$ cat src/rtl/wheel_size_entry.sv
// wheel_size_entry: wheel-circumference entry controller for the cycle computer
//
// The rider edits three BCD digits of the circumference (cm) with the Mode and
// Trip buttons while the mode controller holds ws_en high. Confirming a value
// inside [MIN_CM, MAX_CM] pulses ready and commits it to ws_circ. An out-of-range
// value reverts the working digits and restarts editing at the hundreds digit.
//
// Ports:
//   clock      system clock
//   Rst        asynchronous, active-high reset
//   ws_en      entry request level from the mode controller
//   nMode      Mode button, active low, asynchronous
//   nTrip      Trip button, active low, asynchronous
//   ws_digit1  hundreds digit shown (BCD, 15 = blank)
//   ws_digit2  tens digit shown
//   ws_digit3  units digit shown
//   ready      one-cycle pulse when an entry is committed
//   ws_circ    committed circumference in cm, binary
//
// Optional feature macro: WS_BLINK_EN (blinks the selected digit while editing).
module wheel_size_entry #(
    parameter int DEF_D1    = 2,
    parameter int DEF_D2    = 1,
    parameter int DEF_D3    = 3,
    parameter int MIN_CM    = 100,
    parameter int MAX_CM    = 299,
    parameter int BLINK_DIV = 512
) (
    input  logic       clock,
    input  logic       Rst,
    input  logic       ws_en,
    input  logic       nMode,
    input  logic       nTrip,
    output logic [3:0] ws_digit1,
    output logic [3:0] ws_digit2,
    output logic [3:0] ws_digit3,
    output logic       ready,
    output logic [9:0] ws_circ
);
    typedef enum logic [2:0] {IDLE, WAIT_REL, EDIT1, EDIT2, EDIT3, CHECK, DONE} state_t;

    state_t state, state_nx;
    logic [1:0] m_sync, t_sync;
    logic m_last, t_last, en_last;
    logic m_fall, t_fall, mode_ev, trip_ev, start, v_ok;
    logic [3:0] e1, e2, e3, c1, c2, c3;
    logic [9:0] v;
    logic [2:0] blank;

    function automatic logic [3:0] inc(input logic [3:0] d);
        return (d == 4'd9) ? 4'd0 : d + 4'd1;
    endfunction

    // Two-flop synchronisers followed by a falling-edge detector; all released high.
    always_ff @(posedge clock or posedge Rst) begin
        if (Rst) begin
            m_sync  <= 2'b11;
            t_sync  <= 2'b11;
            m_last  <= 1'b1;
            t_last  <= 1'b1;
            en_last <= 1'b0;
        end else begin
            m_sync  <= {m_sync[0], nMode};
            t_sync  <= {t_sync[0], nTrip};
            m_last  <= m_sync[1];
            t_last  <= t_sync[1];
            en_last <= ws_en;
        end
    end

    assign m_fall  = m_last & ~m_sync[1];
    assign t_fall  = t_last & ~t_sync[1];
    // Simultaneous presses cancel each other.
    assign mode_ev = m_fall & ~t_fall;
    assign trip_ev = t_fall & ~m_fall;
    // Only a fresh rising edge of ws_en starts a session, so a level still held
    // after a commit cannot re-enter.
    assign start   = ws_en & ~en_last;
    assign v       = 10'(e1) * 10'd100 + 10'(e2) * 10'd10 + 10'(e3);
    assign v_ok    = (v >= 10'(MIN_CM)) && (v <= 10'(MAX_CM));

    always_ff @(posedge clock or posedge Rst) begin
        if (Rst) state <= IDLE;
        else     state <= state_nx;
    end

    always_comb begin
        state_nx = state;
        case (state)
            IDLE:     if (start) state_nx = WAIT_REL;
            WAIT_REL: if (m_sync[1] & t_sync[1]) state_nx = EDIT1;
            EDIT1:    if (mode_ev) state_nx = EDIT2;
            EDIT2:    if (mode_ev) state_nx = EDIT3;
            EDIT3:    if (mode_ev) state_nx = CHECK;
            CHECK:    state_nx = v_ok ? DONE : EDIT1;
            default:  state_nx = IDLE;
        endcase
        if (!ws_en && (state == WAIT_REL || state == EDIT1 || state == EDIT2 || state == EDIT3))
            state_nx = IDLE;
    end

    always_ff @(posedge clock or posedge Rst) begin
        if (Rst) begin
            e1      <= 4'(DEF_D1);
            e2      <= 4'(DEF_D2);
            e3      <= 4'(DEF_D3);
            c1      <= 4'(DEF_D1);
            c2      <= 4'(DEF_D2);
            c3      <= 4'(DEF_D3);
            ws_circ <= 10'(DEF_D1 * 100 + DEF_D2 * 10 + DEF_D3);
        end else begin
            if ((state == IDLE && start) || (state == CHECK && !v_ok)) begin
                e1 <= c1;
                e2 <= c2;
                e3 <= c3;
            end
            if (state == EDIT1 && trip_ev) e1 <= inc(e1);
            if (state == EDIT2 && trip_ev) e2 <= inc(e2);
            if (state == EDIT3 && trip_ev) e3 <= inc(e3);
            if (state == DONE) begin
                ws_circ <= v;
                c1      <= e1;
                c2      <= e2;
                c3      <= e3;
            end
        end
    end

`ifdef WS_BLINK_EN
    localparam int BW = $clog2(BLINK_DIV + 1);
    logic [BW-1:0] bcnt;
    logic boff;

    // Any button edge restarts the blink at the visible phase so feedback is immediate.
    always_ff @(posedge clock or posedge Rst) begin
        if (Rst) begin
            bcnt <= '0;
            boff <= 1'b0;
        end else if (m_fall | t_fall) begin
            bcnt <= '0;
            boff <= 1'b0;
        end else if (bcnt == BW'(BLINK_DIV - 1)) begin
            bcnt <= '0;
            boff <= ~boff;
        end else begin
            bcnt <= bcnt + 1'b1;
        end
    end

    assign blank = {state == EDIT1, state == EDIT2, state == EDIT3} & {3{boff}};
`else
    assign blank = (BLINK_DIV > 0) ? 3'b000 : 3'b000;
`endif

    assign ws_digit1 = blank[2] ? 4'hF : (state == IDLE) ? c1 : e1;
    assign ws_digit2 = blank[1] ? 4'hF : (state == IDLE) ? c2 : e2;
    assign ws_digit3 = blank[0] ? 4'hF : (state == IDLE) ? c3 : e3;
    assign ready     = (state == DONE);
endmodule

$ cat config.mk
export PLATFORM = ihp-sg13g2
export DESIGN_NAME = wheel_size_entry
export DESIGN_NICKNAME = d
export VERILOG_FILES = /design/src/rtl/wheel_size_entry.sv
export SDC_FILE = /design/constraint.sdc
export NUM_CORES = 1
export LEC_CHECK = 0
export BUFFER_PORTS_ARGS = -buffer_cell sg13g2_buf_2
export CORE_MARGIN = 18
export CORE_UTILIZATION = 23
export CTS_BUF_LIST = sg13g2_buf_16
export CTS_CLUSTER_SIZE = 6
export DETAILED_ROUTE_END_ITERATION = 16
export HOLD_SLACK_MARGIN = 0.12
export SLEW_MARGIN = 5
export SYNTH_ARGS = -nofsm -noshare
export SYNTH_HDL_FRONTEND = slang
export SYNTH_SLANG_ARGS = --single-unit
$ cat constraint.sdc
create_clock -name clock -period 4.5 [get_ports clock]
set_clock_uncertainty 0.05 [all_clocks]
set_input_delay 0.225 -clock clock [delete_from_list [all_inputs] [get_ports clock]]
set_output_delay 0.225 -clock clock [all_outputs]
set_load 0.05 [all_outputs]
==> results of run 1 <==
power by group:
part           internal (W)  switching, W
registers          0.000580     0.0000460
logic              0.000434      0.000612
clock network      0.000294      0.000126
total               0.00131      0.000784
cells by family after synthesis:
logic type                count (synthesis)
muxes                                    27
buffers and inverters                    68
DFF                                      43
AOI/OAI and AO/OA                       124
and+or+nand+nor                         178
xor gates and xnor gates                 27
per-stage QoR:
step / power, W / instance area [sq um]
after floorplan: 0.00151 / 6400
after global placement: 0.00166 / 6520
after detailed placement: 0.00167 / 6520
after CTS: 0.00209 / 7000
after global routing: 0.00223 / 7000
final: 0.00209 / 7000
final timing paths:
path	start	slack, ns	end
worst max-delay path	e2[1]	1.39	e2[3]
worst min-delay path	t_sync[0]	0.14	t_sync[1]
worst max register to register	e2[1]	1.39	e2[3]
worst min register to register	t_sync[0]	0.14	t_sync[1]
max in group asynchronous	Rst	3.25	c1[3]
min in group asynchronous	Rst	0.33	ws_circ[2]
layout make-up:
cell class | count | area (sq um) | share of cell area [%]
clock buffers | 9 | 408 | 5.83
clock inverters | 5 | 27.2 | 0.389
inverters | 25 | 136 | 1.94
multi-input cells | 356 | 3690 | 52.8
flip-flops and latches | 43 | 2110 | 30.1
repair buffers | 76 | 628 | 8.97
per-layer routing:
| metal | vias up | track usage, % |
|---|---|---|
| Metal1 | 1725 | - |
| Metal2 | 1472 | 10.1 |
| Metal3 | 68 | 6.60 |
| Metal4 | 0 | 0 |
| Metal5 | - | 0 |
repair_timing:
| action | 4_1_cts | 5_1_grt |
|---|---|---|
| setup buffers | 0 | 0 |
| endpoints found under the setup margin | 0 | 0 |
| endpoints found under the hold margin | 3 | 0 |
| hold buffers | 3 | 0 |
state kept, by name (all words and copies together) (netlist names):
name,flops
t_sync,2
e2,4
c3,3
c1,4
en_last,1
e3,4
t_last,1
state,3
ws_circ,10
c2,4
e1,4
m_sync,2
m_last,1
placed cells by master (no fill, tap or decap), types with 4 or more instances in the layout:
master	n
nor3_1	11
buf_1	46
a221oi_1	10
nor2_1	36
nor4_1	4
a21oi_1	29
nor2b_1	8
a22oi_1	13
mux2_1	26
nand3b_1	4
nand2b_1	11
nand2_1	56
xnor2_1	23
buf_16	9
or2_1	5
and2_1	9
nand3_1	10
nand4_1	7
buf_2	27
and3_1	4
inv_1	30
a21o_1	11
o21ai_1	58
dfrbpq_1	43
xor2_1	4
critical path: stages (launching register included):
cell and delay [ns]:
dfrbpq_1 0.24, buf_1 0.17, buf_1 0.20, xor2_1 0.19
nor4_1 0.08, nor3_2 0.16, a21o_1 0.16, a221oi_1 0.09
buf_1 0.17, a21oi_2 0.15, a221oi_1 0.11, o21ai_1 0.20
nand3_1 0.12, o21ai_1 0.14, buf_1 0.21, buf_1 0.22
mux2_1 0.20, mux2_1 0.11
==> run metrics, run 1 <==
worst slack, placed 1.39 ns; latest clock arrival within the worst-skew pair 0.16 ns; Post-Route WL 12500 um; flops & latches, synth 43; nets@finish 516; Syn. warnings 1; post-synth top area share 32.9%; max_slew headroom 83.8%; CP Class flop to flop; crit end category flop; highest metal used Metal4; Clock Pin Slew Worst Setup and Hold Paths 0.02 ns; post-synthesis sequential area ratio around 33%; hold-critical path depth 0; num rows 43; Final Hold Fails 0; root buffer cell buf_16; Primary FF master, synth dfrbpq_1; fillers approximately 1.9k; path depth of the worst reg2reg path 17; Synth Instances 467; Min Hold Slack 0.142 ns; Top Ports 28; Final period util 69.1%; Tot GR Track Use 4.07%; net count after synthesis 472; IO buf count 27; most frequent cell after synthesis o21ai_1; TritonCTS clock tree done; Residual DRC 0; Required @ worst endpoint 4.49 ns; gr ovfl total 0; largest family of logic cells by synthesized area simple AND/OR/NAND/NOR gates; simple logic cell fraction of the synthesized area roughly 24%; final-report max-slew violation count 0; dpl cells 497; die width 203 um; Final min period 3.11 ns; largest net degree at the start of global routing 9; vias 3265; Sink Count 43; CP Launch Type flop; CTS resizes 0; status finished clean; max-fanout violation count 0; DRT Metal2 WL 6560 um; Metal3 WL post-DR 5660 um; critical path fanouts, max 8; First DRT Iteration DRCs roughly 230; DP Wirelength about 10000 um; Die H slightly above 200 um; Synth top cells by count 58 x o21ai_1, 56 x nand2_1, 43 x dfrbpq_1, 36 x nor2_1, 29 x a21oi_1; n_diodes 0; Worst Path Arrival 3.10 ns; RSZ-0062 raised after global routing false; number of distinct library cells after synthesis 36; post-synthesis xor/xnor area fraction 6.12%; number of global-route vias before repair around 3.2k; final setup margin 1.39 ns; share of cells above drive strength 1 9.53%; Initial DRT Pass Iterations 4; Compound-Gate Fraction of Synth Area 19.7%; Final ANT Viol Nets 0; top cells by area, synth dfrbpq_1 33%, o21ai_1 8.2%, mux2_1 7.4%, nand2_1 6.3%, xnor2_1 5.2%; TritonCTS buffer count 9; Tapcells 0; Wirelength per Cell 24.4 um; RD Place Congestion around 0.45; HP Class flop to flop; die area between 40000 and 50000 sq um; Max Cap Violations 0; Synth Area per Inst 13.7 sq um; Core Region about 27000 sq um; Layout Utilization 25.9%; Non-Filler Instances 514; Initial Util 23.6%; Cell Area, Synth 6400 sq um; antenna violations before repair 0; PD cells 299 nW/um^2; CTS Buffer Depth 2; P_leak 1280 nW; mux contribution to synthesized area between 7 and 8%; post-DR vias/cell between 6 and 7; Area growth, synth to finish 9.35%; first-pass GRT wire length 19900 um; worst slew pin tran 0.405 ns; Metal4 wire length about 320 um; # setup viols final 0; Fmax between 300 and 400 MHz; worst vdd ir 2.88 mV; Setup TNS Final 0 ns; top cell type by total area after synthesis dfrbpq_1; H-tree Lvls 3
(Power assumes the default switching activity.)
==> run 2: changes to the inputs <==
==> constraint.sdc (replaced) <==
create_clock -name clock -period 2.9 [get_ports clock]
set_clock_uncertainty 0.05 [all_clocks]
set_input_delay 0.145 -clock clock [delete_from_list [all_inputs] [get_ports clock]]
set_output_delay 0.145 -clock clock [all_outputs]
set_load 0.05 [all_outputs]
==> run 2 against run 1 <==
Compared with the run above:
- highest routed layer unchanged
- via count increased by 0.21%
- final cell count increased by 1.4%
- critical endpoint unchanged
- setup slack got worse by 1.2 ns
- sequential power increased by 56%
- die area unchanged
- critical path type unchanged
- power increased by 57%
- clock power increased by 56%
==> run metrics, run 2 (synthesis results as in run 1) <==
status finished clean (unchanged); worst slew pin tran 0.396 ns (was 0.405 ns); Final Hold Fails 0 (unchanged); Max Cap Violations 0 (unchanged); Sink Count 43 (unchanged); Area growth, synth to finish 10.2% (was 9.35%); most common cell after layout, fill and taps aside o21ai_1 (unchanged); Final min period 2.72 ns (was 3.11 ns); P_leak 1280 nW (about the same); Post-Route WL 12800 um (was 12500 um); final-report max-slew violation count 0 (unchanged); TritonCTS clock tree done (unchanged); Initial Util 23.6% (unchanged); Final period util 93.9% (was 69.1%); H-tree Lvls 3 (unchanged); first-pass GRT wire length 20500 um (was 19900 um); max reg flops 10 (unchanged); Initial DRT Pass Iterations 4 (unchanged); IO buf count 27 (unchanged); Tot GR Track Use 4.20% (was 4.07%); Final ANT Viol Nets 0 (unchanged); number of global-route vias before repair 3255 (was 3224); share of cells above drive strength 1 9.98% (was 9.53%); n_diodes 0 (unchanged); Setup TNS Final 0 ns (unchanged); most frequent cells in the layout 58 x o21ai_1, 56 x nand2_1, 50 x buf_1 (was 58 x o21ai_1, 56 x nand2_1, 46 x buf_1); Tapcells 0 (unchanged); CP Class flop to flop (unchanged); TritonCTS buffer count 9 (unchanged); Wirelength per Cell 24.6 um (was 24.4 um); HP Class flop to flop (unchanged); crit end category flop (unchanged); CP Launch Type flop (unchanged); worst vdd ir 6.75 mV (was 2.88 mV); PD cells 465 nW/um^2 (was 299 nW/um^2); num rows 43 (unchanged); latest clock arrival within the worst-skew pair 0.16 ns (about the same); gr ovfl total 0 (unchanged); First DRT Iteration DRCs 230 (was 232); Biggest register ws_circ (unchanged); RSZ-0062 raised after global routing false (unchanged); die area 41100 sq um (unchanged); Worst Path Arrival 2.72 ns (was 3.10 ns); largest net degree at the start of global routing 9 (unchanged); CTS Buffer Depth 2 (unchanged); Core Region 27100 sq um (unchanged); critical path fanouts, max 8 (unchanged); Top Ports 28 (unchanged); DP Wirelength 10200 um (was 9870 um); Clock Pin Slew Worst Setup and Hold Paths 0.02 ns (about the same); vias 3272 (was 3265); post-DR vias/cell 6.28 (was 6.35); antenna violations before repair 0 (unchanged); Die H 203 um (unchanged); total power 0.00328 W (was 0.00209 W); max-fanout violation count 0 (unchanged); nets@finish 523 (was 516); die width 203 um (unchanged); Required @ worst endpoint 2.89 ns (was 4.49 ns); RD Place Congestion 0.454 (was 0.455); Fmax 367 MHz (was 322 MHz); root buffer cell buf_16 (unchanged); max_slew headroom 84.2% (was 83.8%); # setup viols final 0 (unchanged); Residual DRC 0 (unchanged)
==> run 2: changes by cell type in the layout (fill, tap and decap cells not counted) <==
cell,change
buf_1,+4
buf_2,+3
==> run 2: per-stage QoR <==
stage	area [sq um]	hold slack, ns	util [%]	worst slack, ns	std cells
after global placement	6560	0.135	24.2	0.190	503
after global routing	7060	0.143	26.1	0.00602	521
after CTS	7050	0.136	26.0	0.166	520
after floorplan	6400	0.127	-	0.625	467
after detailed placement	6560	0.141	24.2	0.175	503
final	7060	0.141	26.1	0.176	521
==> run 2: area by class of cell <==
type	instances	area (sq um)
Inverter	25	136
Multi-Input combinational cell	356	3690
Clock buffer	9	408
Timing Repair Buffer	83	684
Sequential cell	43	2110
Clock inverter	5	27.2
Fill cell	1898	20000
==> run 2: metal layers <==
metal | vias up | part of all wire, % | wire length, um | GRT usage [%]
Metal1 | 1731 | - | - | -
Metal2 | 1485 | 55 | 7070 | 10.8
Metal3 | 56 | 43 | 5500 | 6.44
Metal4 | 0 | 2.0 | 255 | 0.0215
Metal5 | - | 0 | 0 | 0
==> run 2: what timing repair did <==
item	4_1_cts	5_1_grt
hold endpoints to repair	5	0
setup buffers	0	1
endpoints found under the setup margin	0	5
gates resized for setup	0	1
hold buffers	3	0
==> run 2: worst paths after layout <==
kind	cells past startpoint	endpoint	from	slack, ns
max	15	e2[3]	e2[1]	0.18
min	0	m_sync[1]	m_sync[0]	0.14
max reg2reg	15	e2[3]	e2[1]	0.18
min reg2reg	0	m_sync[1]	m_sync[0]	0.14
max in group asynchronous	5	e2[3]	Rst	1.80
min in group asynchronous	2	ws_circ[2]	Rst	0.29
==> run 2: power by group <==
group | internal (W) | switching, W | total, W
Combinational | 0.000694 | 0.000954 | 0.00165
Clock | 0.000456 | 0.000200 | 0.000657
Sequential | 0.000900 | 0.0000790 | 0.000979
Total | 0.00205 | 0.00123 | 0.00328
==> run 2: worst max-delay path, stage by stage (launching register included) <==
cell and delay, ns:
dfrbpq_1 0.27, buf_1 0.18, nand2b_2 0.15, a21oi_2 0.09
a21oi_1 0.17, xnor2_1 0.19, xor2_1 0.22, buf_2 0.17
nand4_1 0.13, nand4_1 0.08, a22oi_1 0.06, mux2_2 0.15
o21ai_1 0.19, buf_2 0.21, mux2_1 0.19, mux2_1 0.11
==> run 3: changes to the inputs <==
--- a/config.mk
+++ b/config.mk
@@ -12,6 +12,7 @@
 export CTS_CLUSTER_SIZE = 6
 export DETAILED_ROUTE_END_ITERATION = 16
 export HOLD_SLACK_MARGIN = 0.12
+export MAX_ROUTING_LAYER = Metal4
 export SLEW_MARGIN = 5
 export SYNTH_ARGS = -nofsm -noshare
 export SYNTH_HDL_FRONTEND = slang
==> run 3 against run 2 <==
Compared with the run above:
- first-iteration DRC count up 23%
- power down 0.10%
- via count increased by 0.52%
- count of clock-buffer cells in the layout unchanged
- register-to-register slack hardly changed
- critical path type unchanged
- highest routed layer unchanged
==> run metrics, run 3 (synthesis results as in run 1) <==
status finished clean (unchanged); Initial DRT Pass Iterations 4 (unchanged); die width 203 um (unchanged); most common cell after layout, fill and taps aside o21ai_1 (unchanged); path depth of the worst reg2reg path 15 (unchanged); final-report max-slew violation count 0 (unchanged); Final period util 93.7% (was 93.9%); PD cells 465 nW/um^2 (about the same); Final min period 2.72 ns (about the same); Initial Util 23.6% (unchanged); Metal2 GRT Util 10.8% (about the same); crit end category flop (unchanged); First DRT Iteration DRCs 283 (was 230); CTS Buffer Depth 2 (unchanged); Fmax 368 MHz (was 367 MHz); Area growth, synth to finish 10.2% (unchanged); Worst Path Arrival 2.71 ns (was 2.72 ns); Final ANT Viol Nets 0 (unchanged); post-DR vias/cell 6.31 (was 6.28); Clock Pin Slew Worst Setup and Hold Paths 0.02 ns (about the same); CP max-delay cell dfrbpq_1 (unchanged); HP Class flop to flop (unchanged); nets@finish 523 (unchanged); P_leak 1280 nW (unchanged); RD Place Congestion 0.555 (was 0.454); final setup margin 0.183 ns (was 0.176 ns); Top delay family on crit path buffers and inverters (unchanged); Biggest register ws_circ (unchanged); TritonCTS clock tree done (unchanged); max-fanout violation count 0 (unchanged); Required @ worst endpoint 2.89 ns (about the same); Top Ports 28 (unchanged); CP max stage delay 0.27 ns (about the same); DP Wirelength 10200 um (unchanged); worst slack, placed 0.175 ns (unchanged); CP Launch Type flop (unchanged); critical-path cell list buf_1 -> nand2b_2 -> a21oi_2 -> a21oi_1 -> xnor2_1 -> xor2_1 -> buf_2 -> nand4_1 -> nand4_1 -> a22oi_1 -> mux2_2 -> o21ai_1 -> buf_2 -> mux2_1 -> mux2_1 (unchanged); die area 41100 sq um (unchanged); first-pass GRT wire length 20600 um (was 20500 um); most frequent cells in the layout 58 x o21ai_1, 56 x nand2_1, 50 x buf_1 (unchanged); WP depth 15 (unchanged); GRT Metal3 Usage 6.47% (was 6.44%); root buffer cell buf_16 (unchanged); area of the multi-input gates 3690 sq um (unchanged); vias 3289 (was 3272); Seq. cell area 2110 sq um (unchanged); Setup TNS Final 0 ns (unchanged); IO buf count 27 (unchanged); H-tree Lvls 3 (unchanged); Metal4 Usage GRT 0.0215% (unchanged); share of cells above drive strength 1 9.98% (unchanged); num rows 43 (unchanged); Tapcells 0 (unchanged); Core Region 27100 sq um (unchanged); critical path fanouts, max 8 (unchanged); Residual DRC 0 (unchanged); Tot GR Track Use 5.83% (was 4.20%); Min Hold Slack 0.141 ns (about the same); Final Hold Fails 0 (unchanged); Critical path buffers and inverters 3 (unchanged); RSZ-0062 raised after global routing false (unchanged); gr ovfl total 0 (unchanged); antenna violations before repair 0 (unchanged); largest net degree at the start of global routing 9 (unchanged); worst slew pin tran 0.402 ns (was 0.396 ns); most used routing layer Metal2 (unchanged); hold-critical path depth 0 (unchanged); Post-Route WL 12800 um (about the same); max reg flops 10 (unchanged); Sink Count 43 (unchanged); # setup viols final 0 (unchanged); n_diodes 0 (unchanged); number of global-route vias before repair 3261 (was 3255); Wirelength per Cell 24.6 um (about the same); TritonCTS buffer count 9 (unchanged); latest clock arrival within the worst-skew pair 0.16 ns (about the same); CP Class flop to flop (unchanged); fillers 1898 (unchanged); Max Cap Violations 0 (unchanged); Die H 203 um (unchanged); max_slew headroom 84.0% (was 84.2%); worst vdd ir 6.78 mV (was 6.75 mV)
[run 3: cell counts in the layout (fill, tap and decap cells not counted)]
No cell type changed its count.
[run 3: path summary, 6_finish.rpt]
check	from	endpoint	slack [ns]
worst max register to register	e2[1]	e2[3]	0.18
worst max-delay path	e2[1]	e2[3]	0.18
worst min register to register	t_sync[0]	t_sync[1]	0.14
max in group asynchronous	Rst	e2[3]	1.81
worst min-delay path	t_sync[0]	t_sync[1]	0.14
min in group asynchronous	Rst	ws_circ[2]	0.28
[run 3: timing repair]
action | CTS | global route
setup endpoints to repair | 0 | 5
hold endpoints to repair | 5 | 0
setup buffers | 0 | 1
hold buffers | 3 | 0
resized for setup | 0 | 1
[run 3: report_power, final]
group / switching, W / internal [W]
Clock: 0.000199 / 0.000456
Sequential: 0.0000793 / 0.000900
Combinational: 0.000950 / 0.000694
[run 3: per-stage QoR]
step	total power, W	instance area (sq um)	cells	util, %
after floorplan	0.00234	6400	467	-
after global placement	0.00260	6560	503	24.2
after detailed placement	0.00261	6560	503	24.2
after CTS	0.00328	7050	520	26.0
after global routing	0.00350	7060	521	26.1
final	0.00328	7060	521	26.1
[run 3: cell type report]
class | count | share of cell area [%]
multi-input combinational | 356 | 52.4
sequential | 43 | 29.9
timing repair buffer | 83 | 9.69
clock buffer | 9 | 5.79
inverter | 25 | 1.93
clock inverter | 5 | 0.386
[run 3: routing by layer]
layer	wire (um)	share of wire [%]
Metal2	6950	54
Metal3	5550	43
Metal4	292	2.3
Metal5	0	0
